$ cat src/rtl/fcb_weight_load_sched_pkg.sv
// Shared definitions for the FC-B weight/bias load scheduler: FSM states,
// default geometry and the derived word-count helpers.
package fcb_weight_load_sched_pkg;

    typedef enum logic [1:0] {
        StLoad  = 2'd0,
        StArmed = 2'd1,
        StRun   = 2'd2
    } sched_state_e;

    localparam int unsigned DEF_DATA_WIDTH   = 32;
    localparam int unsigned DEF_ADDRESS_BITS = 15;
    localparam int unsigned DEF_IFM_DEPTH    = 84;
    // Number of weight memories; the same value is the select code of the bias memory.
    localparam int unsigned DEF_NUMBER_OF_WM = 10;

    // One word per (memory, input) pair plus one bias word per memory.
    function automatic int unsigned total_words(input int unsigned n_wm,
                                                input int unsigned depth);
        return n_wm * depth + n_wm;
    endfunction

    // Width of a counter that must reach total inclusive.
    function automatic int unsigned count_width(input int unsigned total);
        return $clog2(total + 1);
    endfunction

endpackage

$ cat src/rtl/fcb_weight_load_sched_if.sv
// RISC-V parameter write channel (valid/ready) into the load scheduler.
interface fcb_weight_load_sched_if
    import fcb_weight_load_sched_pkg::*;
#(
    parameter int unsigned DATA_WIDTH   = DEF_DATA_WIDTH,
    parameter int unsigned ADDRESS_BITS = DEF_ADDRESS_BITS
) ();

    logic                    valid;
    logic                    ready;
    logic [DATA_WIDTH-1:0]   data;
    logic [ADDRESS_BITS-1:0] address;

    modport master (output valid, output data, output address, input ready);
    modport slave  (input valid, input data, input address, output ready);

endinterface

$ cat src/rtl/fcb_addr_decode.sv
// Combinational address map for FC weight/bias memories: upper field selects
// the memory, lower field is the word index inside it.
module fcb_addr_decode
    import fcb_weight_load_sched_pkg::*;
#(
    parameter int unsigned ADDRESS_BITS    = DEF_ADDRESS_BITS,
    parameter int unsigned IFM_DEPTH       = DEF_IFM_DEPTH,
    parameter int unsigned NUMBER_OF_WM    = DEF_NUMBER_OF_WM,
    parameter int unsigned ADDRESS_SIZE_WM = $clog2(IFM_DEPTH)
) (
    input  logic [ADDRESS_BITS-1:0] address,
    output logic [NUMBER_OF_WM-1:0] wm_onehot,
    output logic                    bm_hit,
    output logic                    valid
);

    localparam int unsigned SEL_W = ADDRESS_BITS - ADDRESS_SIZE_WM;

    logic [ADDRESS_SIZE_WM-1:0] idx;
    logic [SEL_W-1:0]           sel;
    logic                       wm_hit;

    assign idx = address[ADDRESS_SIZE_WM-1:0];
    assign sel = address[ADDRESS_BITS-1:ADDRESS_SIZE_WM];

    // Classify as weight word, bias word (select == NUMBER_OF_WM) or out of map
    always_comb begin
        wm_onehot = '0;
        wm_hit    = (32'(sel) < NUMBER_OF_WM) && (32'(idx) < IFM_DEPTH);
        bm_hit    = (32'(sel) == NUMBER_OF_WM) && (32'(idx) < NUMBER_OF_WM);
        valid     = wm_hit | bm_hit;
        for (int unsigned i = 0; i < NUMBER_OF_WM; i++) begin
            wm_onehot[i] = wm_hit && (32'(sel) == i);
        end
    end

endmodule

$ cat src/rtl/fcb_weight_load_sched.sv
// FC-B weight load scheduler: turns RISC-V writes into memory write pulses,
// counts resident words and holds the layer start until the set is complete.
module fcb_weight_load_sched
    import fcb_weight_load_sched_pkg::*;
#(
    parameter int unsigned DATA_WIDTH      = DEF_DATA_WIDTH,
    parameter int unsigned ADDRESS_BITS    = DEF_ADDRESS_BITS,
    parameter int unsigned IFM_DEPTH       = DEF_IFM_DEPTH,
    parameter int unsigned NUMBER_OF_WM    = DEF_NUMBER_OF_WM,
    parameter int unsigned ADDRESS_SIZE_WM = $clog2(IFM_DEPTH),
    parameter int unsigned TOTAL_WORDS     = total_words(NUMBER_OF_WM, IFM_DEPTH),
    localparam int unsigned CNT_W          = count_width(TOTAL_WORDS)
) (
    input  logic                     clk,
    input  logic                     reset,
    fcb_weight_load_sched_if.slave   cfg,
    input  logic                     reload,
    output logic [DATA_WIDTH-1:0]    riscv_data,
    output logic [ADDRESS_BITS-1:0]  riscv_address,
    output logic [NUMBER_OF_WM-1:0]  wm_enable_write,
    output logic                     bm_enable_write,
    input  logic                     start_from_previous,
    output logic                     start_to_fc,
    input  logic                     fc_output_ready,
    output logic                     load_done,
    output logic                     addr_error,
    output logic [CNT_W-1:0]         words_loaded
);

    localparam logic [CNT_W-1:0] FULL = CNT_W'(TOTAL_WORDS);

    sched_state_e               state_q, state_d;
    logic [CNT_W-1:0]           count_q, count_d;
    logic                       pending_start_q, pending_start_d;
    logic                       pending_reload_q, pending_reload_d;
    logic                       addr_error_q, addr_error_d;
    logic [DATA_WIDTH-1:0]      data_q;
    logic [ADDRESS_BITS-1:0]    addr_q;
    logic [NUMBER_OF_WM-1:0]    wm_en_q;
    logic                       bm_en_q;
    logic [NUMBER_OF_WM-1:0]    dec_wm;
    logic                       dec_bm;
    logic                       dec_valid;
    logic                       ready;
    logic                       accept;
    logic [ADDRESS_SIZE_WM-1:0] word_idx;

    fcb_addr_decode #(
        .ADDRESS_BITS    (ADDRESS_BITS),
        .IFM_DEPTH       (IFM_DEPTH),
        .NUMBER_OF_WM    (NUMBER_OF_WM),
        .ADDRESS_SIZE_WM (ADDRESS_SIZE_WM)
    ) u_decode (
        .address   (cfg.address),
        .wm_onehot (dec_wm),
        .bm_hit    (dec_bm),
        .valid     (dec_valid)
    );

    // Writes are refused only while the datapath is computing
    assign ready     = (state_q != StRun);
    assign cfg.ready = ready;
    assign accept    = cfg.valid & ready;
    assign word_idx  = cfg.address[ADDRESS_SIZE_WM-1:0];

    // Next-state, load counting and start gating
    always_comb begin
        state_d          = state_q;
        count_d          = count_q;
        pending_start_d  = pending_start_q;
        pending_reload_d = pending_reload_q;
        addr_error_d     = addr_error_q;
        start_to_fc      = 1'b0;

        if (accept && !dec_valid) begin
            addr_error_d = 1'b1;
        end
        // Overwrites count too; saturate so load_done can never wrap
        if (accept && dec_valid && count_q != FULL) begin
            count_d = count_q + CNT_W'(1);
        end
        // Starts outside ARMED are remembered; repeats collapse into one
        if (start_from_previous) begin
            pending_start_d = 1'b1;
        end

        case (state_q)
            StLoad: begin
                if (reload) begin
                    count_d      = '0;
                    addr_error_d = 1'b0;
                end else if (count_d == FULL) begin
                    state_d = StArmed;
                end
            end
            StArmed: begin
                if (reload) begin
                    count_d      = '0;
                    addr_error_d = 1'b0;
                    state_d      = StLoad;
                end else if (start_from_previous || pending_start_q) begin
                    start_to_fc     = 1'b1;
                    pending_start_d = 1'b0;
                    state_d         = StRun;
                end
            end
            StRun: begin
                // A reload cannot disturb the running layer; defer it
                if (reload) begin
                    pending_reload_d = 1'b1;
                end
                if (fc_output_ready) begin
                    if (reload || pending_reload_q) begin
                        state_d          = StLoad;
                        count_d          = '0;
                        addr_error_d     = 1'b0;
                        pending_reload_d = 1'b0;
                    end else begin
                        state_d = StArmed;
                    end
                end
            end
            default: state_d = StLoad;
        endcase
    end

    // Scheduler state registers
    always_ff @(posedge clk or posedge reset) begin
        if (reset) begin
            state_q          <= StLoad;
            count_q          <= '0;
            pending_start_q  <= 1'b0;
            pending_reload_q <= 1'b0;
            addr_error_q     <= 1'b0;
        end else begin
            state_q          <= state_d;
            count_q          <= count_d;
            pending_start_q  <= pending_start_d;
            pending_reload_q <= pending_reload_d;
            addr_error_q     <= addr_error_d;
        end
    end

    // Memory-side write port: one-cycle enables, data/index held between writes
    always_ff @(posedge clk or posedge reset) begin
        if (reset) begin
            wm_en_q <= '0;
            bm_en_q <= 1'b0;
            data_q  <= '0;
            addr_q  <= '0;
        end else begin
            wm_en_q <= accept ? dec_wm : '0;
            bm_en_q <= accept & dec_bm;
            if (accept && dec_valid) begin
                data_q <= cfg.data;
                addr_q <= ADDRESS_BITS'(word_idx);
            end
        end
    end

    assign riscv_data      = data_q;
    assign riscv_address   = addr_q;
    assign wm_enable_write = wm_en_q;
    assign bm_enable_write = bm_en_q;
    assign load_done       = (state_q != StLoad);
    assign addr_error      = addr_error_q;
    assign words_loaded    = count_q;

endmodule

$ cat src/flat_wrapper.sv
// flat-port wrapper written by rule: the top's interface ports become plain ports
module fcb_weight_load_sched_flat import fcb_weight_load_sched_pkg::*;
#(
    parameter int unsigned DATA_WIDTH      = DEF_DATA_WIDTH,
    parameter int unsigned ADDRESS_BITS    = DEF_ADDRESS_BITS,
    parameter int unsigned IFM_DEPTH       = DEF_IFM_DEPTH,
    parameter int unsigned NUMBER_OF_WM    = DEF_NUMBER_OF_WM,
    parameter int unsigned ADDRESS_SIZE_WM = $clog2(IFM_DEPTH),
    parameter int unsigned TOTAL_WORDS     = total_words(NUMBER_OF_WM, IFM_DEPTH),
    localparam int unsigned CNT_W          = count_width(TOTAL_WORDS)
)
  (clk, reset, reload, riscv_data, riscv_address, wm_enable_write, bm_enable_write, start_from_previous, start_to_fc, fc_output_ready, load_done, addr_error, words_loaded, cfg_valid, cfg_data, cfg_address, cfg_ready);
  fcb_weight_load_sched_if #(.DATA_WIDTH(DATA_WIDTH), .ADDRESS_BITS(ADDRESS_BITS)) cfg_i ();
  input  logic clk;
  input  logic reset;
  input  logic reload;
  output logic [DATA_WIDTH-1:0] riscv_data;
  output logic [ADDRESS_BITS-1:0] riscv_address;
  output logic [NUMBER_OF_WM-1:0] wm_enable_write;
  output logic bm_enable_write;
  input  logic start_from_previous;
  output logic start_to_fc;
  input  logic fc_output_ready;
  output logic load_done;
  output logic addr_error;
  output logic [CNT_W-1:0] words_loaded;
  input wire logic [$bits(cfg_i.valid)-1:0] cfg_valid;
  input wire logic [$bits(cfg_i.data)-1:0] cfg_data;
  input wire logic [$bits(cfg_i.address)-1:0] cfg_address;
  output wire logic [$bits(cfg_i.ready)-1:0] cfg_ready;
  assign cfg_i.valid = cfg_valid;
  assign cfg_i.data = cfg_data;
  assign cfg_i.address = cfg_address;
  assign cfg_ready = cfg_i.ready;
  fcb_weight_load_sched #(.DATA_WIDTH(DATA_WIDTH), .ADDRESS_BITS(ADDRESS_BITS), .IFM_DEPTH(IFM_DEPTH), .NUMBER_OF_WM(NUMBER_OF_WM), .ADDRESS_SIZE_WM(ADDRESS_SIZE_WM), .TOTAL_WORDS(TOTAL_WORDS)) u_core (.clk(clk), .reset(reset), .cfg(cfg_i), .reload(reload), .riscv_data(riscv_data), .riscv_address(riscv_address), .wm_enable_write(wm_enable_write), .bm_enable_write(bm_enable_write), .start_from_previous(start_from_previous), .start_to_fc(start_to_fc), .fc_output_ready(fc_output_ready), .load_done(load_done), .addr_error(addr_error), .words_loaded(words_loaded));
endmodule
$ cat config.mk
export PLATFORM = ihp-sg13g2
export DESIGN_NAME = fcb_weight_load_sched_flat
export DESIGN_NICKNAME = d
export VERILOG_FILES = /design/src/rtl/fcb_weight_load_sched_pkg.sv /design/src/rtl/fcb_weight_load_sched_if.sv /design/src/rtl/fcb_addr_decode.sv /design/src/rtl/fcb_weight_load_sched.sv /design/src/flat_wrapper.sv
export SDC_FILE = /design/constraint.sdc
export NUM_CORES = 1
export LEC_CHECK = 0
export BUFFER_PORTS_ARGS = -buffer_cell sg13g2_buf_2
export CAP_MARGIN = 20
export CORE_MARGIN = 20
export CORE_UTILIZATION = 50
export CTS_BUF_LIST = sg13g2_buf_8
export DETAILED_ROUTE_END_ITERATION = 8
export HOLD_SLACK_MARGIN = 0.06
export PLACE_DENSITY = 0.82
export SKIP_LAST_GASP = 1
export SYNTH_ARGS = -nofsm -noshare
export SYNTH_HDL_FRONTEND = slang
export SYNTH_SLANG_ARGS = --single-unit
$ cat constraint.sdc
create_clock -name clk -period 2.3 [get_ports clk]
set_clock_uncertainty 0.1 [all_clocks]
set_input_delay 0.23 -clock clk [delete_from_list [all_inputs] [get_ports clk]]
set_output_delay 0.23 -clock clk [all_outputs]
set_load 0.02 [all_outputs]
$ cat ihp-sg13g2_excerpts/config.mk
# Some lines of ihp-sg13g2/config.mk
# A value set with ?= is a default, which the design's own settings replace.
export DONT_USE_CELLS += \
sg13g2_lgcp_1 \
sg13g2_sighold \
sg13g2_slgcp_1 \
sg13g2_dfrbp_2
export MIN_ROUTING_LAYER    ?= Metal2
export MAX_ROUTING_LAYER    ?= Metal5
$ cat ihp-sg13g2_excerpts/tech.lef
# Some lines of ihp-sg13g2/lef/sg13g2_tech.lef
LAYER Metal2
  TYPE ROUTING ;
  DIRECTION VERTICAL ;
  PITCH 0.48 ;
  WIDTH 0.20 ;
END Metal2
LAYER Metal3
  TYPE ROUTING ;
  DIRECTION HORIZONTAL ;
  PITCH 0.42 ;
  WIDTH 0.20 ;
END Metal3
LAYER Metal4
  TYPE ROUTING ;
  DIRECTION VERTICAL ;
  PITCH 0.48 ;
  WIDTH 0.20 ;
END Metal4
LAYER Metal5
  TYPE ROUTING ;
  DIRECTION HORIZONTAL ;
  PITCH 0.42 ;
  WIDTH 0.20 ;
END Metal5
# Some lines of ihp-sg13g2/lef/sg13g2_stdcell.lef
SITE CoreSite
  CLASS CORE ;
  SIZE 0.48 BY 3.78 ;
END CoreSite
$ cat ihp-sg13g2_excerpts/setRC.tcl
# Some lines of ihp-sg13g2/setRC.tcl
# Resistance in kohm and capacitance in pF, per um of wire. Final timing uses extracted values instead.
set_layer_rc -layer Metal2 -resistance 2.53519E-03 -capacitance 1.69121E-04
set_layer_rc -layer Metal3 -resistance 1.54329E-03 -capacitance 1.82832E-04
set_layer_rc -layer Metal4 -resistance 6.31424E-04 -capacitance 1.66454E-04
set_layer_rc -layer Metal5 -resistance 6.84051E-04 -capacitance 8.57431E-05
set_wire_rc -signal -resistance 2.07259E-03 -capacitance 1.73072E-04
set_wire_rc -clock -resistance 2.48603E-03 -capacitance 1.44812E-04
$ cat ihp-sg13g2_excerpts/cells.lib
/* An excerpt, not the whole library; the values are those that the flow read. It holds, for a
   selection of cell families, the type with the most instances after synthesis (run 1). It also
   covers part of the worst setup path after layout (run 1). Delay tables are given for some arcs of
   that path, cut to the rows and columns near its slews and loads. Where several tables fit an
   arc's edges, the slowest sets its delay; tables that set no delay on this path are left out. The
   other tables are samples, cut to their first index points. Other cells, attributes and tables are
   omitted. */
/* ihp-sg13g2/lib/sg13g2_stdcell_typ_1p20V_25C.lib */
library (sg13g2_stdcell_typ_1p20V_25C) {
  delay_model : table_lookup;
  capacitive_load_unit (1,pf);
  leakage_power_unit : "1pW";
  time_unit : "1ns";
  voltage_unit : "1V";
  nom_temperature : 25;
  nom_voltage : 1.2;
  operating_conditions (sg13g2_stdcell_typ_1p20V_25C) {
    process : 1;
    temperature : 25;
    voltage : 1.2;
  }
  power_lut_template (POWER_7x7ds1) {
    variable_1 : input_transition_time;
    variable_2 : total_output_net_capacitance;
  }
  lu_table_template (TIMING_DELAY_7x7ds1) {
    variable_1 : input_net_transition;
    variable_2 : total_output_net_capacitance;
  }
  power_lut_template (passive_POWER_7x1ds1) {
    variable_1 : input_transition_time;
  }
  cell (sg13g2_a21oi_2) {
    area : 14.5152;
    pin (Y) {
      direction : "output";
      function : "!((A1*A2)+B1)";
      timing () {
        related_pin : "B1";
        timing_sense : negative_unate;
        timing_type : combinational;
        when : "(A1 * !A2)";
        cell_rise (TIMING_DELAY_7x7ds1) {
          index_1 ("0.174, 0.3294");
          index_2 ("0.001, 0.0468, 0.078");
          values ( \
            "0.0811689, 0.246335, 0.338157", \
            "0.101726, 0.305888, 0.406276" \
          );
        }
      }
    }
    pin (A1) {
      direction : "input";
      capacitance : 0.00581304;
    }
    pin (A2) {
      direction : "input";
      capacitance : 0.00608028;
    }
    pin (B1) {
      direction : "input";
      capacitance : 0.00564011;
    }
  }
  cell (sg13g2_buf_2) {
    area : 9.072;
    pin (X) {
      direction : "output";
      function : "A";
      timing () {
        related_pin : "A";
        timing_sense : positive_unate;
        timing_type : combinational;
        cell_rise (TIMING_DELAY_7x7ds1) {
          index_1 ("0.174, 0.3294");
          index_2 ("0.001, 0.0468, 0.078");
          values ( \
            "0.117733, 0.190429, 0.234213", \
            "0.152792, 0.229717, 0.272788" \
          );
        }
      }
    }
    pin (A) {
      direction : "input";
      capacitance : 0.00261926;
    }
  }
  cell (sg13g2_dfrbpq_1) {
    area : 48.9888;
    cell_leakage_power : 510.516;
    pin (Q) {
      direction : "output";
      function : "IQ";
      timing () {
        related_pin : "CLK";
        timing_sense : non_unate;
        timing_type : rising_edge;
        cell_fall (TIMING_DELAY_7x7ds1) {
          index_1 ("0.0186, 0.0966");
          index_2 ("0.001, 0.0234");
          values ( \
            "0.154285, 0.209118", \
            "0.191894, 0.246853" \
          );
        }
      }
    }
    pin (CLK) {
      direction : "input";
      capacitance : 0.00276968;
      internal_power () {
        rise_power (passive_POWER_7x1ds1) {
          index_1 ("0.0186, 0.0966, 0.174");
          values ( \
            "0.0110468, 0.0106605, 0.0106869" \
          );
        }
      }
    }
    pin (D) {
      direction : "input";
      capacitance : 0.00141962;
    }
    pin (RESET_B) {
      direction : "input";
      capacitance : 0.00508666;
    }
    ff (IQ,IQN) {
      clear : "RESET_B'";
      clocked_on : "CLK";
      next_state : "D";
    }
  }
  cell (sg13g2_inv_1) {
    area : 5.4432;
    pin (Y) {
      direction : "output";
      function : "!(A)";
      timing () {
        related_pin : "A";
        timing_sense : negative_unate;
        timing_type : combinational;
        cell_rise (TIMING_DELAY_7x7ds1) {
          index_1 ("0.0186, 0.0966");
          index_2 ("0.0234, 0.039, 0.0648");
          values ( \
            "0.0848969, 0.128137, 0.199515", \
            "0.127379, 0.172342, 0.243951" \
          );
        }
      }
    }
    pin (A) {
      direction : "input";
      capacitance : 0.00286745;
    }
  }
  cell (sg13g2_mux2_1) {
    area : 18.144;
    cell_leakage_power : 246.339;
    pin (X) {
      direction : "output";
      function : "(!S*A0)+(S*A1)";
      timing () {
        related_pin : "S";
        timing_sense : negative_unate;
        timing_type : combinational;
        when : "(A0 * !A1)";
        cell_fall (TIMING_DELAY_7x7ds1) {
          index_1 ("0.174, 0.3294, 0.6408");
          index_2 ("0.001, 0.0234, 0.039");
          values ( \
            "0.193266, 0.259153, 0.295551", \
            "0.223782, 0.289763, 0.326061", \
            "0.268417, 0.334422, 0.370815" \
          );
        }
      }
      internal_power () {
        related_pin : "S";
        rise_power (POWER_7x7ds1) {
          index_1 ("0.0186, 0.0966, 0.174");
          index_2 ("0.001, 0.0234, 0.039");
          values ( \
            "0.00907677, 0.00945737, 0.00948487", \
            "0.00898543, 0.00934673, 0.00940513", \
            "0.00895423, 0.00924473, 0.00930633" \
          );
        }
      }
    }
    pin (A0) {
      direction : "input";
      capacitance : 0.00278055;
    }
    pin (A1) {
      direction : "input";
      capacitance : 0.00288461;
    }
    pin (S) {
      direction : "input";
      capacitance : 0.00505031;
    }
  }
  cell (sg13g2_nand3_1) {
    area : 9.072;
    pin (Y) {
      direction : "output";
      function : "!(A*B*C)";
      timing () {
        related_pin : "B";
        timing_sense : negative_unate;
        timing_type : combinational;
        cell_fall (TIMING_DELAY_7x7ds1) {
          index_1 ("0.0966, 0.174");
          index_2 ("0.0234, 0.039");
          values ( \
            "0.223065, 0.316535", \
            "0.254611, 0.349713" \
          );
        }
      }
    }
    pin (A) {
      direction : "input";
      capacitance : 0.00287977;
    }
    pin (B) {
      direction : "input";
      capacitance : 0.00300949;
    }
    pin (C) {
      direction : "input";
      capacitance : 0.00297917;
    }
  }
  cell (sg13g2_nor2_1) {
    area : 7.2576;
    cell_leakage_power : 82.9235;
    pin (Y) {
      direction : "output";
      function : "!(A+B)";
    }
    pin (A) {
      direction : "input";
      capacitance : 0.00304068;
    }
    pin (B) {
      direction : "input";
      capacitance : 0.00291906;
    }
  }
  cell (sg13g2_nor2b_1) {
    area : 9.072;
    pin (Y) {
      direction : "output";
      function : "!(A+!B_N)";
      timing () {
        related_pin : "B_N";
        timing_sense : positive_unate;
        timing_type : combinational;
        cell_fall (TIMING_DELAY_7x7ds1) {
          index_1 ("0.0186, 0.0966");
          index_2 ("0.001, 0.0234, 0.039");
          values ( \
            "0.0589287, 0.112919, 0.147915", \
            "0.0923238, 0.147495, 0.182569" \
          );
        }
      }
    }
    pin (A) {
      direction : "input";
      capacitance : 0.00292348;
    }
    pin (B_N) {
      direction : "input";
      capacitance : 0.00226593;
    }
  }
}
## Yosys cells after proc, flatten, opt, wreduce, memory -nomap -nowiden

Cells that the tools add are included.

| storage, ports and cells | value |
|---|---|
| logic and storage cells | 86 |
| input port bits | 53 |
| register bits after elaboration | 65 |

| operators by class | value |
|---|---|
| order comparisons | 3 |
| multiplexer cells | 28 |
| $add $sub $neg | 1 |
| eq/ne operators | 19 |
| reductions and logical operators | 23 |
| bitwise operators | 3 |

Operators with widths:

| kind | number |
|---|---|
| $mux 10 | 5 |
| $eq 8x3->1 const B | 4 |
| $eq 8x4->1 const B | 3 |
| $pmux 10 s2 | 1 |
| $eq 8x2->1 const B | 2 |
| $logic_and 1x1->1 | 15 |
| $mux 1 | 15 |
| $add 10x1->10 const B | 1 |
| $eq 10x10->1 const B | 1 |
| $mux 2 | 5 |
| $ne 10x10->1 const B | 1 |
| $eq 8x1->1 const B | 1 |
| $logic_not 8->1 | 1 |
| $lt 8x4->1 const B | 1 |
| $lt 7x4->1 const B | 1 |
| $lt 7x7->1 const B | 1 |
| $ne 2x2->1 const B | 3 |
| $pmux 2 s3 | 1 |
| $reduce_and 4->1 | 1 |
| $ne 3x2->1 const B | 1 |
| $and 1x1->1 | 2 |
| $eq 2x1->1 const B | 1 |
| $eq 2x2->1 const B | 1 |
| $logic_not 2->1 | 1 |
| 7 further kinds | 8 |

## Depth between registers and ports, before layout

Gate-level depths: netlist (run 1).

| depth | value |
|---|---|
| word-level depth | 10 |
| mapped depth | 7 |

## Hierarchy

Synthesis (run 1) repeated with hierarchy kept, for this count alone.

| unflattened totals | value |
|---|---|
| cells, all modules | 247 |
| area, all modules | 5301.6 µm² |

Modules (own cells, without submodules):

| module | cells an instance | times used | area each (µm²) | sequential area each (µm²) |
|---|---|---|---|---|
| fcb_weight_load_sched | 216 | 1 | 4953.3 | 3184.3 |
| fcb_addr_decode | 31 | 1 | 348.4 | 0.0 |

## Worst setup path after synthesis (run 1)

No wires, ideal clock.

| timing path | value |
|---|---|
| path type | reg-to-reg |
| from | register u_core.state_q[1] |
| to | register u_core.data_q[15] (netlist: u_core.riscv_data[15]) |
| cell stages (with the launch flop) | 7 |
| clock period less this slack | 1.422 ns |
| path buffers | 1 |
| slack | 0.878 ns |
| data required time | 2.077 ns |
| arrival | 1.199 ns |
| path through | dfrbpq_1 > nor2b_1 > inv_1 > nand3_1 > a21oi_2 > buf_8 > mux2_2 |

| on the way | value |
|---|---|
| longest elaborated chain between the ends | 3 |

RTL lines:

| what | line | RTL |
|---|---|---|
| start: declaration | fcb_weight_load_sched.sv:32 | `sched_state_e state_q, state_d;` |
| start signal: assignment | fcb_weight_load_sched.sv:130 | `state_q <= StLoad;` |
| start signal: assignment | fcb_weight_load_sched.sv:136 | `state_q <= state_d;` |
| $ne 2x2->1 | fcb_weight_load_sched.sv:61 | `assign ready = (state_q != StRun);` |
| net cfg_ready | flat_wrapper.sv:30 | `output wire logic [$bits(cfg_i.ready)-1:0] cfg_ready;` |
| $and 1x1->1 | fcb_weight_load_sched.sv:63 | `assign accept = cfg.valid & ready;` |
| $logic_and 1x1->1 | fcb_weight_load_sched.sv:154 | `if (accept && dec_valid) begin` |
| end signal: assignment | fcb_weight_load_sched.sv:155 | `data_q <= cfg.data;` |
| end: declaration | fcb_weight_load_sched.sv:37 | `logic [DATA_WIDTH-1:0] data_q;` |

The timed path passes the listed nets, and every way through them passes these cells.
A chain may end at the register's enable or synchronous reset.

## Worst setup path after layout (run 1)

| timing path | value |
|---|---|
| from | register u_core.state_q[1] |
| to | register u_core.data_q[10] (netlist: u_core.riscv_data[10]) |

| on the way | value |
|---|---|
| longest elaborated chain between the ends | 3 |

RTL lines:

| what | line |
|---|---|
| $ne 2x2->1 | fcb_weight_load_sched.sv:61 |
| $and 1x1->1 | fcb_weight_load_sched.sv:63 |
| $logic_and 1x1->1 | fcb_weight_load_sched.sv:154 |

No other way between the ends.

## The excerpt's cells in the synthesized netlist (run 1)

Instances and area:

| cell type | number | area of all instances (µm²) |
|---|---|---|
| dfrbpq_1 | 65 | 3184.3 |
| mux2_1 | 35 | 635.0 |
| nor2_1 | 17 | 123.4 |
| inv_1 | 12 | 65.3 |
| nor2b_1 | 8 | 72.6 |
| nand3_1 | 7 | 63.5 |
| a21oi_2 | 1 | 14.5 |
| types not in the excerpt (21) | 95 | 1045.0 |
| total | 240 | 5203.6 |

## Worst setup path after layout (run 1), arc by arc

Extracted parasitics: loads include the wires, and delays are computed at the effective capacitance, not at the whole load.

| launch | value |
|---|---|
| path type | reg-to-reg |
| clock arrival at the launching flip-flop | 0.2223 ns |

Arcs:

| cell type | pins | edges | wire delay to the input (ns) | input transition (ns) | fanout | load capacitance (pF) | cell delay (ns) |
|---|---|---|---|---|---|---|---|
| dfrbpq_1 | CLK->Q | rise->fall | 0.0000 | 0.0277 | 6 | 0.0228 | 0.2118 |
| nor2b_1 | B_N->Y | fall->fall | 0.0002 | 0.0768 | 3 | 0.0113 | 0.1090 |
| inv_1 | A->Y | fall->rise | 0.0001 | 0.0586 | 6 | 0.0307 | 0.1271 |
| nand3_1 | B->Y | rise->fall | 0.0006 | 0.1317 | 6 | 0.0251 | 0.2475 |
| a21oi_2 | B1->Y | fall->rise | 0.0002 | 0.2303 | 7 | 0.0371 | 0.2296 |
| buf_2 | A->X | rise->rise | 0.0001 | 0.2036 | 8 | 0.0366 | 0.1809 |
| buf_1 | A->X | rise->rise | 0.0011 | 0.0870 | 8 | 0.0547 | 0.2320 |
| mux2_1 | S->X | rise->fall | 0.0008 | 0.2272 | 1 | 0.0059 | 0.2181 |

| end of the path | value |
|---|---|
| arrival | 1.7813 ns |
| data required time | 2.3031 ns |
| slack | 0.5218 ns |

==> results of run 1 <==
## critical path, delay by kind of cell (launching register included)
family                 cells  cell delay (ns)
buffers and inverters      3             0.54
muxes                      1             0.22
AOI/OAI and AO/OA          1             0.23
and+or+nand+nor            2             0.36
DFF                        1             0.21
## worst paths after layout
kind,startpoint,endpoint
min in group asynchronous,reset,u_core.riscv_data[17]
max reg2reg,u_core.state_q[1],u_core.riscv_data[10]
max in group asynchronous,reset,u_core.riscv_data[12]
min,cfg_address[7],u_core.wm_enable_write[8]
max,u_core.state_q[1],u_core.riscv_data[10]
min reg2reg,u_core.addr_error,u_core.addr_error
## power by group
group	internal, mW	switching, mW
clock network	0.556	0.331
logic	0.163	0.179
registers	1.71	0.0429
total	2.43	0.553
## synthesized netlist by cell type, drive strengths merged
| master | count | area [um2] |
|---|---|---|
| a21o | 2 | 25.40 |
| a21oi | 13 | 123.4 |
| a221oi | 1 | 14.52 |
| a22oi | 2 | 21.70 |
| and3 | 2 | 25.40 |
| buf | 14 | 174.2 |
| dfrbpq | 65 | 3184 |
| inv | 12 | 65.32 |
| mux2 | 43 | 794.7 |
| nand2 | 11 | 79.83 |
| nand2b | 4 | 36.29 |
| nand3 | 7 | 63.50 |
| nand3b | 3 | 38.10 |
| nand4 | 5 | 54.43 |
| nor2 | 17 | 123.4 |
| nor2b | 8 | 72.58 |
| nor3 | 11 | 99.79 |
| nor4 | 4 | 54.43 |
| o21ai | 11 | 99.79 |
| or2 | 2 | 18.14 |
| or3 | 1 | 12.70 |
| tielo | 1 | 7.258 |
| xnor2 | 1 | 14.52 |
## layout make-up
cell class / instances / area share [%]
clock inverters: 15 / 1.211
tie cells: 8 / 0.8614
inverters: 12 / 0.9690
flip-flops and latches: 65 / 47.24
repair buffers: 133 / 17.47
clock buffers: 17 / 5.949
multi-input cells: 148 / 26.30
## layer usage
metal | part of all wire, % | global-route usage [%]
Metal2 | 58 | 20.77
Metal4 | 1.2 | 0
Metal3 | 41 | 11.27
Metal5 | 0 | 0
## per-stage QoR
step,utilization [%],std cells,setup slack (ns),power [mW],instance area [um2]
2_1_floorplan,-,247,0.6245,1.942,5255
3_3_place_gp,62.57,366,0.5025,2.098,6258
3_5_place_dp,62.57,366,0.4262,2.109,6258
4_1_cts,67.40,398,0.5089,3.000,6741
5_1_grt,67.40,398,0.3792,3.074,6741
6_report,67.40,398,0.5218,2.981,6741
## registers in the layout, indices dropped and copies added, names as in the netlist
signal,cells
u_core.pending_reload_q,1
u_core.riscv_address,7
u_core.wm_enable_write,10
u_core.addr_error,1
u_core.words_loaded,10
u_core.bm_enable_write,1
u_core.state_q,2
u_core.pending_start_q,1
u_core.riscv_data,32
## cells by family (layout without fill, tap and decap cells)
| kind of cell | after synthesis | count (layout) | synth area share, % |
|---|---|---|---|
| flip-flops | 65 | 65 | 61.19 |
| multiplexers | 43 | 43 | 15.27 |
| AO/OA/AOI/OAI | 29 | 29 | 5.473 |
| AND/OR/NAND/NOR | 75 | 75 | 13.04 |
| buffers and inverters | 26 | 177 | 4.603 |
| other | 1 | 8 | 0.1395 |
| XOR/XNOR | 1 | 1 | 0.2789 |
==> metrics.cfg, run 1 <==
[status]
outcome=complete, but fails checks
violations=fanout limit

[power]
peakVddDrop_mv=3.948
leakagePower_nw=248.8
p_per_area_nw_per_um2=442.2

[clock_tree]
clock_sinks=65
cts_root_buf=buf_8
cts_buffers=17
h-tree-depth=4
cts_tree=built
hold_buffers=0
cts.clk_slew.worst_paths_ns=0.03
clock_latency_ns=0.22
cts_setup_buffers=0
clock_path_buffers=2
cts_resized=0

[grt]
grt_antenna_before_repair=0
track_usage_pct=7.714
grt_max_degree=17
grt_pass1_vias=2316
gr-total-overflow=0
grt_pass1_wl_mm=16.53

[floorplanning]
start_util_pct=52.03
taps=0
rows=26
die_h_um=142.0
core_area_um2=10000
die_w_um=142.0
dieArea_um2=20170
ios=125

[routing]
vias=2198
post-route-drc-count=0
via_per_inst=5.523
ant_nets=0
route.metal4.wl_um=132
route.layer.metal2.wl_mm=6.403
drtIter0Drc=114
wl_metal3_mm=4.511
drt_pass1_iterations=4
wirelength_mm=11.05
avgRoutedWirePerCell_um=27.76

[worst_setup_path]
worst_setup_path_start_kind=register
critical-path-slowest-cell=nand3_1
cp.arrival_ns=1.78
rrSetupSlack_ns=0.52
reg2reg_depth=7
end_kind=register
critPathMaxStageDelay_ns=0.25
criticalPathCategory=register to register
crit_chain=nor2b_1, inv_1, nand3_1, a21oi_2, buf_2, buf_1, mux2_1
worst-path-max-fanout=8
cp.required_ns=2.30

[placement]
gp_congestion=0.5223
dp_hpwl_mm=8.743
port_buffers=116

[synth]
yosysUniqueCellTypes=28
synth.avg_cell_area_um2=21.68
netlist_area_um2=5204
ys_ff_latch=65
synth_cells=240
yosys_warnings=1
yosysSeqAreaShare_pct=61.19

[cells_and_area]
final_nets=438
ff_latch_area_um2=3184
fillCellCount=474
final_common_cell=buf_2
final_cell_mix=buf_2, dfrbpq_1, mux2_1, inv_1
multi_input_area_um2=1773
diodes=0
drive_gt1_share_pct=36.18
area_growth_pct=29.53

[run]
maxCapViolations=0

[timing]
hold_ws_ns=0.07443
rsz0062_at_grt=no
worst_slew_pin_slew_ns=0.3437
setup_viol=0
drv_fanout=1
finalCriticalPeriod_ns=1.778
max_clock_freq_mhz=562.4
slew_violations=0
max_slew_margin_pct=86.29
setup_tns_ns=0
hold_viol_final=0
fin_crit_sh_pct=77.31

[min_path]
hold_class=input pin to register
hold_depth=2

No activity file was read; power rests on OpenSTA's default activity.
==> run 2, diff against run 1 <==
Settings changed: CORE_UTILIZATION 50 to 46, PLACE_DENSITY 0.82 to 0.79.
Clock period 2.3 ns to 1.44 ns, I/O delays scaled along.
==> metrics.cfg, run 2 (synthesis results as in run 1) <==
[timing]
setup_tns_ns=0  ; unchanged
worst_slack_ns=0.04907  ; -0.4727 ns
hold_viol_final=0  ; unchanged
rsz0062_at_grt=yes
max_clock_freq_mhz=718.9
max_slew_margin_pct=90.79  ; +4.5 points
finalCriticalPeriod_ns=1.391
fin_crit_sh_pct=96.59
hold_ws_ns=0.08393  ; +0.009495 ns
slew_violations=0  ; unchanged
setup_viol=0  ; unchanged
worst_slew_pin_slew_ns=0.2310  ; -0.1127 ns
drv_fanout=1  ; unchanged

[routing]
drt_pass1_iterations=4  ; unchanged
avgRoutedWirePerCell_um=30.22  ; +8.9%
route.layer.metal2.wl_mm=7.743  ; +21%
ant_nets=0  ; unchanged
route.metal4.wl_um=414  ; +210%
vias=2677  ; +22%
wirelength_mm=13.99  ; +27%
wl_metal3_mm=5.836  ; +29%
drtIter0Drc=130  ; +14%
post-route-drc-count=0  ; unchanged
via_per_inst=5.782  ; +4.7%

[cells_and_area]
fillCellCount=426  ; -10%
final_util_pct=71.39  ; +4.0 points
final_common_cell=buf_2
final_cell_mix=buf_2, dfrbpq_1, dlygate4sd3_1, mux2_1, inv_1
final_nets=503  ; +15%
drive_gt1_share_pct=33.48  ; -2.7 points
largest_reg_flops=32  ; unchanged
area_growth_pct=48.54
diodes=0  ; unchanged

[grt]
track_usage_pct=8.820  ; +1.1 points
grt.busiest_layer=Metal2
grt_use_metal4_pct=0.1293  ; +0.13 points
use_metal2_pct=23.56  ; +2.8 points
grt_pass1_vias=2805  ; +21%
grt_max_degree=17  ; unchanged
grt_pass1_wl_mm=20.76  ; +26%
metal3_usage_pct=12.94  ; +1.7 points
grt_antenna_before_repair=0  ; unchanged
gr-total-overflow=0  ; unchanged

[worst_setup_path]
crit_start=cfg_address[14]
rrSetupSlack_ns=0.07  ; -0.45 ns
end_kind=register
cp_num_buf_inv=3  ; unchanged
critical-path-slowest-cell=dlygate4sd3_1
crit_chain=buf_2, nor4_2, buf_1, o21ai_1, nor2_2, nand2_1, dlygate4sd3_1, nor4_1
cp.arrival_ns=1.36  ; -0.42 ns
reg2reg_depth=7  ; unchanged
worst_setup_path_start_kind=input pin
crit_family=buffers and inverters
worst-path-max-fanout=4  ; -4
reg2reg_to=u_core.riscv_data[22]
worstReg2RegStart=u_core.state_q[1]
criticalPathCategory=input pin to register
cp.required_ns=1.41  ; -0.89 ns
critPathMaxStageDelay_ns=0.43  ; +0.18 ns

[clock_tree]
cts_tree=built
clock_latency_ns=0.22  ; about the same
cts_buffers=17  ; unchanged
h-tree-depth=4  ; unchanged
clock_sinks=65  ; unchanged
cts.clk_slew.worst_paths_ns=0.03  ; about the same
clock_path_buffers=2  ; unchanged
cts_root_buf=buf_8

[placement]
port_buffers=116  ; unchanged
gp_congestion=0.5549  ; +6.2%
dp_slack_ns=0.03513  ; -0.3911 ns
dp_hpwl_mm=9.035  ; +3.3%

[power]
peakVddDrop_mv=4.790  ; +21%
leakagePower_nw=269.7  ; +8.4%
p_per_area_nw_per_um2=638.5  ; +44%
power_mw=4.935  ; +66%

[min_path]
hold_class=input pin to register
holdPathEnd=u_core.pending_start_q
hold_start=reload
hold_depth=3  ; +1

[floorplanning]
ios=125  ; unchanged
core_area_um2=10830  ; +8.3%
dieArea_um2=21420  ; +6.2%
start_util_pct=48.06  ; -4.0 points
taps=0  ; unchanged
die_w_um=146.4  ; +3.1%
rows=27  ; +3.8%
die_h_um=146.4  ; +3.1%

[status]
outcome=complete, but fails checks
violations=fanout limit

[run]
maxCapViolations=0  ; unchanged

run 2: changes by cell type in the layout (fill, tap and decap cells not counted), sizes merged:
cell / previous run / this run
dlygate4sd3: 0 / 50
buf: 150 / 165
run 2: through the flow:
stage	area [um2]	std cells
final	7729	463
after global routing	7729	463
after CTS	7711	462
after detailed placement	6412	380
after global placement	6412	380
after floorplan	5256	247
run 2: metal layers:
| metal | up-vias | share of wire [%] |
|---|---|---|
| Metal1 | 1310 | - |
| Metal2 | 1287 | 55 |
| Metal3 | 80 | 42 |
| Metal4 | 0 | 3.0 |
| Metal5 | - | 0 |
run 2: worst max-delay path by stage:
stage                                end  slack [ns]  cells after the start
2_1_floorplan      u_core.riscv_data[15]        0.02                      6
3_3_place_gp        u_core.riscv_data[1]        0.06                      6
3_5_place_dp       u_core.riscv_data[15]        0.04                      7
4_1_cts        u_core.wm_enable_write[8]        0.05                      6
5_1_grt           u_core.words_loaded[8]       -0.01                      5
6_report       u_core.wm_enable_write[4]        0.05                      8
run 2: area by class of cell:
cell class	count	area (um2)	area share, %
sequential	65	3186	41.22
timing repair buffer	198	2156	27.89
multi-input combinational	148	1780	23.03
clock buffer	17	401.0	5.188
clock inverter	15	81.65	1.056
inverter	12	67.13	0.8685
tie	8	58.06	0.7512
run 2: what timing repair did:
| item | 4_1_cts | 5_1_grt |
|---|---|---|
| hold buffers | 50 | 0 |
| resized for setup | 0 | 4 |
| endpoints found under the hold margin | 53 | 0 |
| setup buffers | 0 | 1 |
| setup endpoints to repair | 0 | 36 |
run 2: power by group:
group | internal (mW) | switching, mW | total (mW)
registers | 2.73 | 0.0820 | 2.81
logic | 0.337 | 0.323 | 0.660
clock network | 0.889 | 0.575 | 1.46
total | 3.95 | 0.980 | 4.94
run 2: worst reg2reg max path: stages, from the launching register on:
cell and delay, ns:
dfrbpq_1 0.21, nor2b_1 0.12, inv_1 0.06, nand3_1 0.14, a21oi_2 0.16, buf_8 0.13
buf_2 0.14, mux2_2 0.21
==> run 3, diff against run 2 <==
Settings changed: ABC_AREA set to 1, CORE_UTILIZATION 46 to 45, PLACE_DENSITY 0.79 to 0.78, SLEW_MARGIN set to 40.
==> metrics.cfg, run 3 <==
[power]
p_per_area_nw_per_um2=683.9  ; +7.1%
seq_power_share_pct=55.4  ; -1.6 points
power_mw=5.402  ; +9.5%
leakagePower_nw=255.8  ; -5.2%
peakVddDrop_mv=7.914  ; +65%
p_int_mw=4.219  ; +6.7%
p_sw_mw=1.183  ; +21%
p_sw_share_pct=21.90  ; +2.0 points
combPwrFrac_pct=17.9  ; +4.5 points
p_clk_share_pct=26.7  ; -3.0 points

[grt]
track_usage_pct=8.613  ; -0.21 points
grt_pass1_wl_mm=19.81  ; -4.6%
grt_max_degree=17  ; unchanged
grt_pass1_vias=2707  ; -3.5%
grt_antenna_before_repair=0  ; unchanged
gr-total-overflow=0  ; unchanged

[clock_tree]
clock_path_buffers=2  ; unchanged
cts_buffers=17  ; unchanged
clock_sinks=65  ; unchanged
h-tree-depth=4  ; unchanged
cts.clk_slew.worst_paths_ns=0.03  ; about the same
cts_root_buf=buf_8
clock_latency_ns=0.22  ; about the same
cts_tree=built

[cells_and_area]
largest_reg_flops=32  ; unchanged
diodes=0  ; unchanged
drive_gt1_share_pct=34.38  ; +0.90 points
fin_cells=509  ; +9.9%
fillCellCount=448  ; +5.2%
final_cell_mix=buf_2, buf_1, dfrbpq_1, dlygate4sd3_1, mux2_1
final_util_pct=72.97  ; +1.6 points
stdcell_area_um2=7900  ; +2.2%
final_common_cell=buf_2
final_nets=549  ; +9.1%
area_growth_pct=54.73

[synth]
netlist_area_um2=5106  ; -1.9%
yosysTopAreaCellShare_pct=62.37  ; +1.2 points
yosys_warnings=1  ; unchanged
synth_top_cells_by_count=dfrbpq_1, mux2_1, nor2_1, inv_1, nand2_1
yosysSeqAreaShare_pct=62.37  ; +1.2 points
synth.avg_cell_area_um2=20.34  ; -6.2%
synthFlopType=dfrbpq_1
yosysTopAreaCell=dfrbpq_1
synth_cells=251  ; +4.6%
yosysMostFrequentCell=dfrbpq_1
ys_ff_latch=65  ; unchanged
synthTopCellsByArea=dfrbpq_1, mux2_1, nor2_1
yosysUniqueCellTypes=24  ; -14%

[min_path]
hold_class=input pin to async pin

[floorplanning]
die_h_um=146.5  ; +0.11%
die_w_um=146.5  ; +0.11%
taps=0  ; unchanged
dieArea_um2=21470  ; +0.21%
start_util_pct=47.16  ; -0.90 points
rows=27  ; unchanged
ios=125  ; unchanged
core_area_um2=10830  ; unchanged

[timing]
finalCriticalPeriod_ns=1.497  ; +0.1065 ns
fin_crit_sh_pct=104.0  ; +7.4 points
max_slew_margin_pct=90.30  ; -0.49 points
hold_viol_final=0  ; unchanged
setup_viol=2  ; +2
slew_violations=0  ; unchanged
max_clock_freq_mhz=667.8  ; -7.1%
worst_slack_ns=-0.05745  ; -0.1065 ns
rsz0062_at_grt=yes
drv_fanout=1  ; unchanged
worst_slew_pin_slew_ns=0.2432  ; +0.01221 ns

[worst_setup_path]
criticalPathCategory=register to register
worstReg2RegStart=u_core.state_q[1]
cp.arrival_ns=1.51  ; +0.15 ns
reg2reg_depth=15  ; +8
end_kind=register
worst-path-max-fanout=3  ; -1
cp.required_ns=1.45  ; +0.04 ns
rrSetupSlack_ns=-0.06  ; -0.13 ns
reg2reg_to=u_core.state_q[0]
crit_start=u_core.state_q[1]
worst_setup_path_start_kind=register

[routing]
avgRoutedWirePerCell_um=26.44  ; -13%
wirelength_mm=13.46  ; -3.8%
drtIter0Drc=183  ; +41%
vias=2585  ; -3.4%
via_per_inst=5.079  ; -12%
post-route-drc-count=0  ; unchanged
ant_nets=0  ; unchanged
drt_pass1_iterations=4  ; unchanged

[status]
violations=fanout limit, setup timing
outcome=complete, but fails checks

[placement]
dp_slack_ns=-0.2285  ; -0.2637 ns
dp.cells=434  ; +14%
place_area_um2=6681  ; +4.2%
gp_congestion=0.5630  ; +1.5%
dp_hpwl_mm=9.420  ; +4.3%
port_buffers=116  ; unchanged

[run]
maxCapViolations=0  ; unchanged

-- run 3: cell count changes after synthesis, moves of 6 or more --
| cell | previous run | this run |
|---|---|---|
| nor2_2 | 0 | 7 |
| mux2_2 | 8 | 0 |
| nor2_1 | 17 | 36 |
| nand2_2 | 0 | 7 |
| o21ai_1 | 11 | 1 |
| inv_1 | 12 | 18 |
-- run 3: final cells by class --
type                       count  area, um2  share of cell area, %
timing repair buffer         232       2315                  29.31
multi-input combinational    149       1700                  21.52
sequential                    65       3188                  40.35
clock buffer                  17      401.0                  5.076
clock inverter                15      81.65                  1.034
inverter                      23      156.0                  1.975
tie                            8      58.06                 0.7350
-- run 3: logic make-up (layout without fill, tap and decap cells) --
family,after synthesis,after routing,share of synthesized area (%)
other cells,1,8,0.1421
compound gates,10,10,1.883
simple gates,100,100,17.06
mux,37,37,13.15
flops,65,65,62.37
xor+xnor,2,2,0.5686
buf+inv,36,287,4.833
-- run 3: worst max-delay path by stage --
stage | endpoint | slack, ns | depth (start not counted)
6_report | u_core.state_q[0] | -0.06 | 15
5_1_grt | u_core.state_q[0] | -0.20 | 14
4_1_cts | u_core.state_q[0] | -0.06 | 15
3_5_place_dp | u_core.state_q[0] | -0.23 | 16
3_3_place_gp | u_core.state_q[0] | -0.19 | 16
2_1_floorplan | u_core.state_q[0] | -0.17 | 15
-- run 3: power groups by stage --
stage               Clock (mW)  Combinational, mW  Sequential, mW
floorplan                    0              0.301            3.15
global placement             0              0.862            2.99
detailed placement           0              0.877            3.00
CTS                       1.45              0.946            2.98
global route              1.56               1.04            3.01
finish                    1.44              0.966            2.99
-- run 3: worst max-delay path, stage by stage, from the launching register on --
cell	delay, ns
dfrbpq_2	0.19
inv_4	0.03
nor2_2	0.04
inv_4	0.03
nand2_2	0.07
inv_4	0.03
nand4_1	0.14
nor3_2	0.12
buf_2	0.12
xnor2_1	0.10
nand4_1	0.10
nor2_1	0.08
nand3_1	0.09
nand2_1	0.04
nand3_1	0.07
nand2_1	0.04
-- run 3: what timing repair did --
item / in CTS / in global routing
setup endpoints to repair: 2 / 39
pin swaps: 1 / 4
cloned: 0 / 0
endpoints found under the hold margin: 41 / 0
resized for setup: 4 / 13
hold buffers: 39 / 0
setup buffers: 4 / 5
-- run 3: through the flow --
step                hold slack [ns]  setup TNS (ns)
global route                0.07412         -0.5278
finish                      0.08350        -0.05967
global placement             0.1763         -0.5827
CTS                         0.07497         -0.3396
detailed placement           0.1807          -1.266
floorplan                    0.1379         -0.2710
-- run 3: routing by layer --
layer,GRT usage (%),routed length [um],vias up
Metal4,0,302,0
Metal2,23.23,7599,1149
Metal3,12.55,5558,58
Metal1,-,-,1378
Metal5,0,0,-
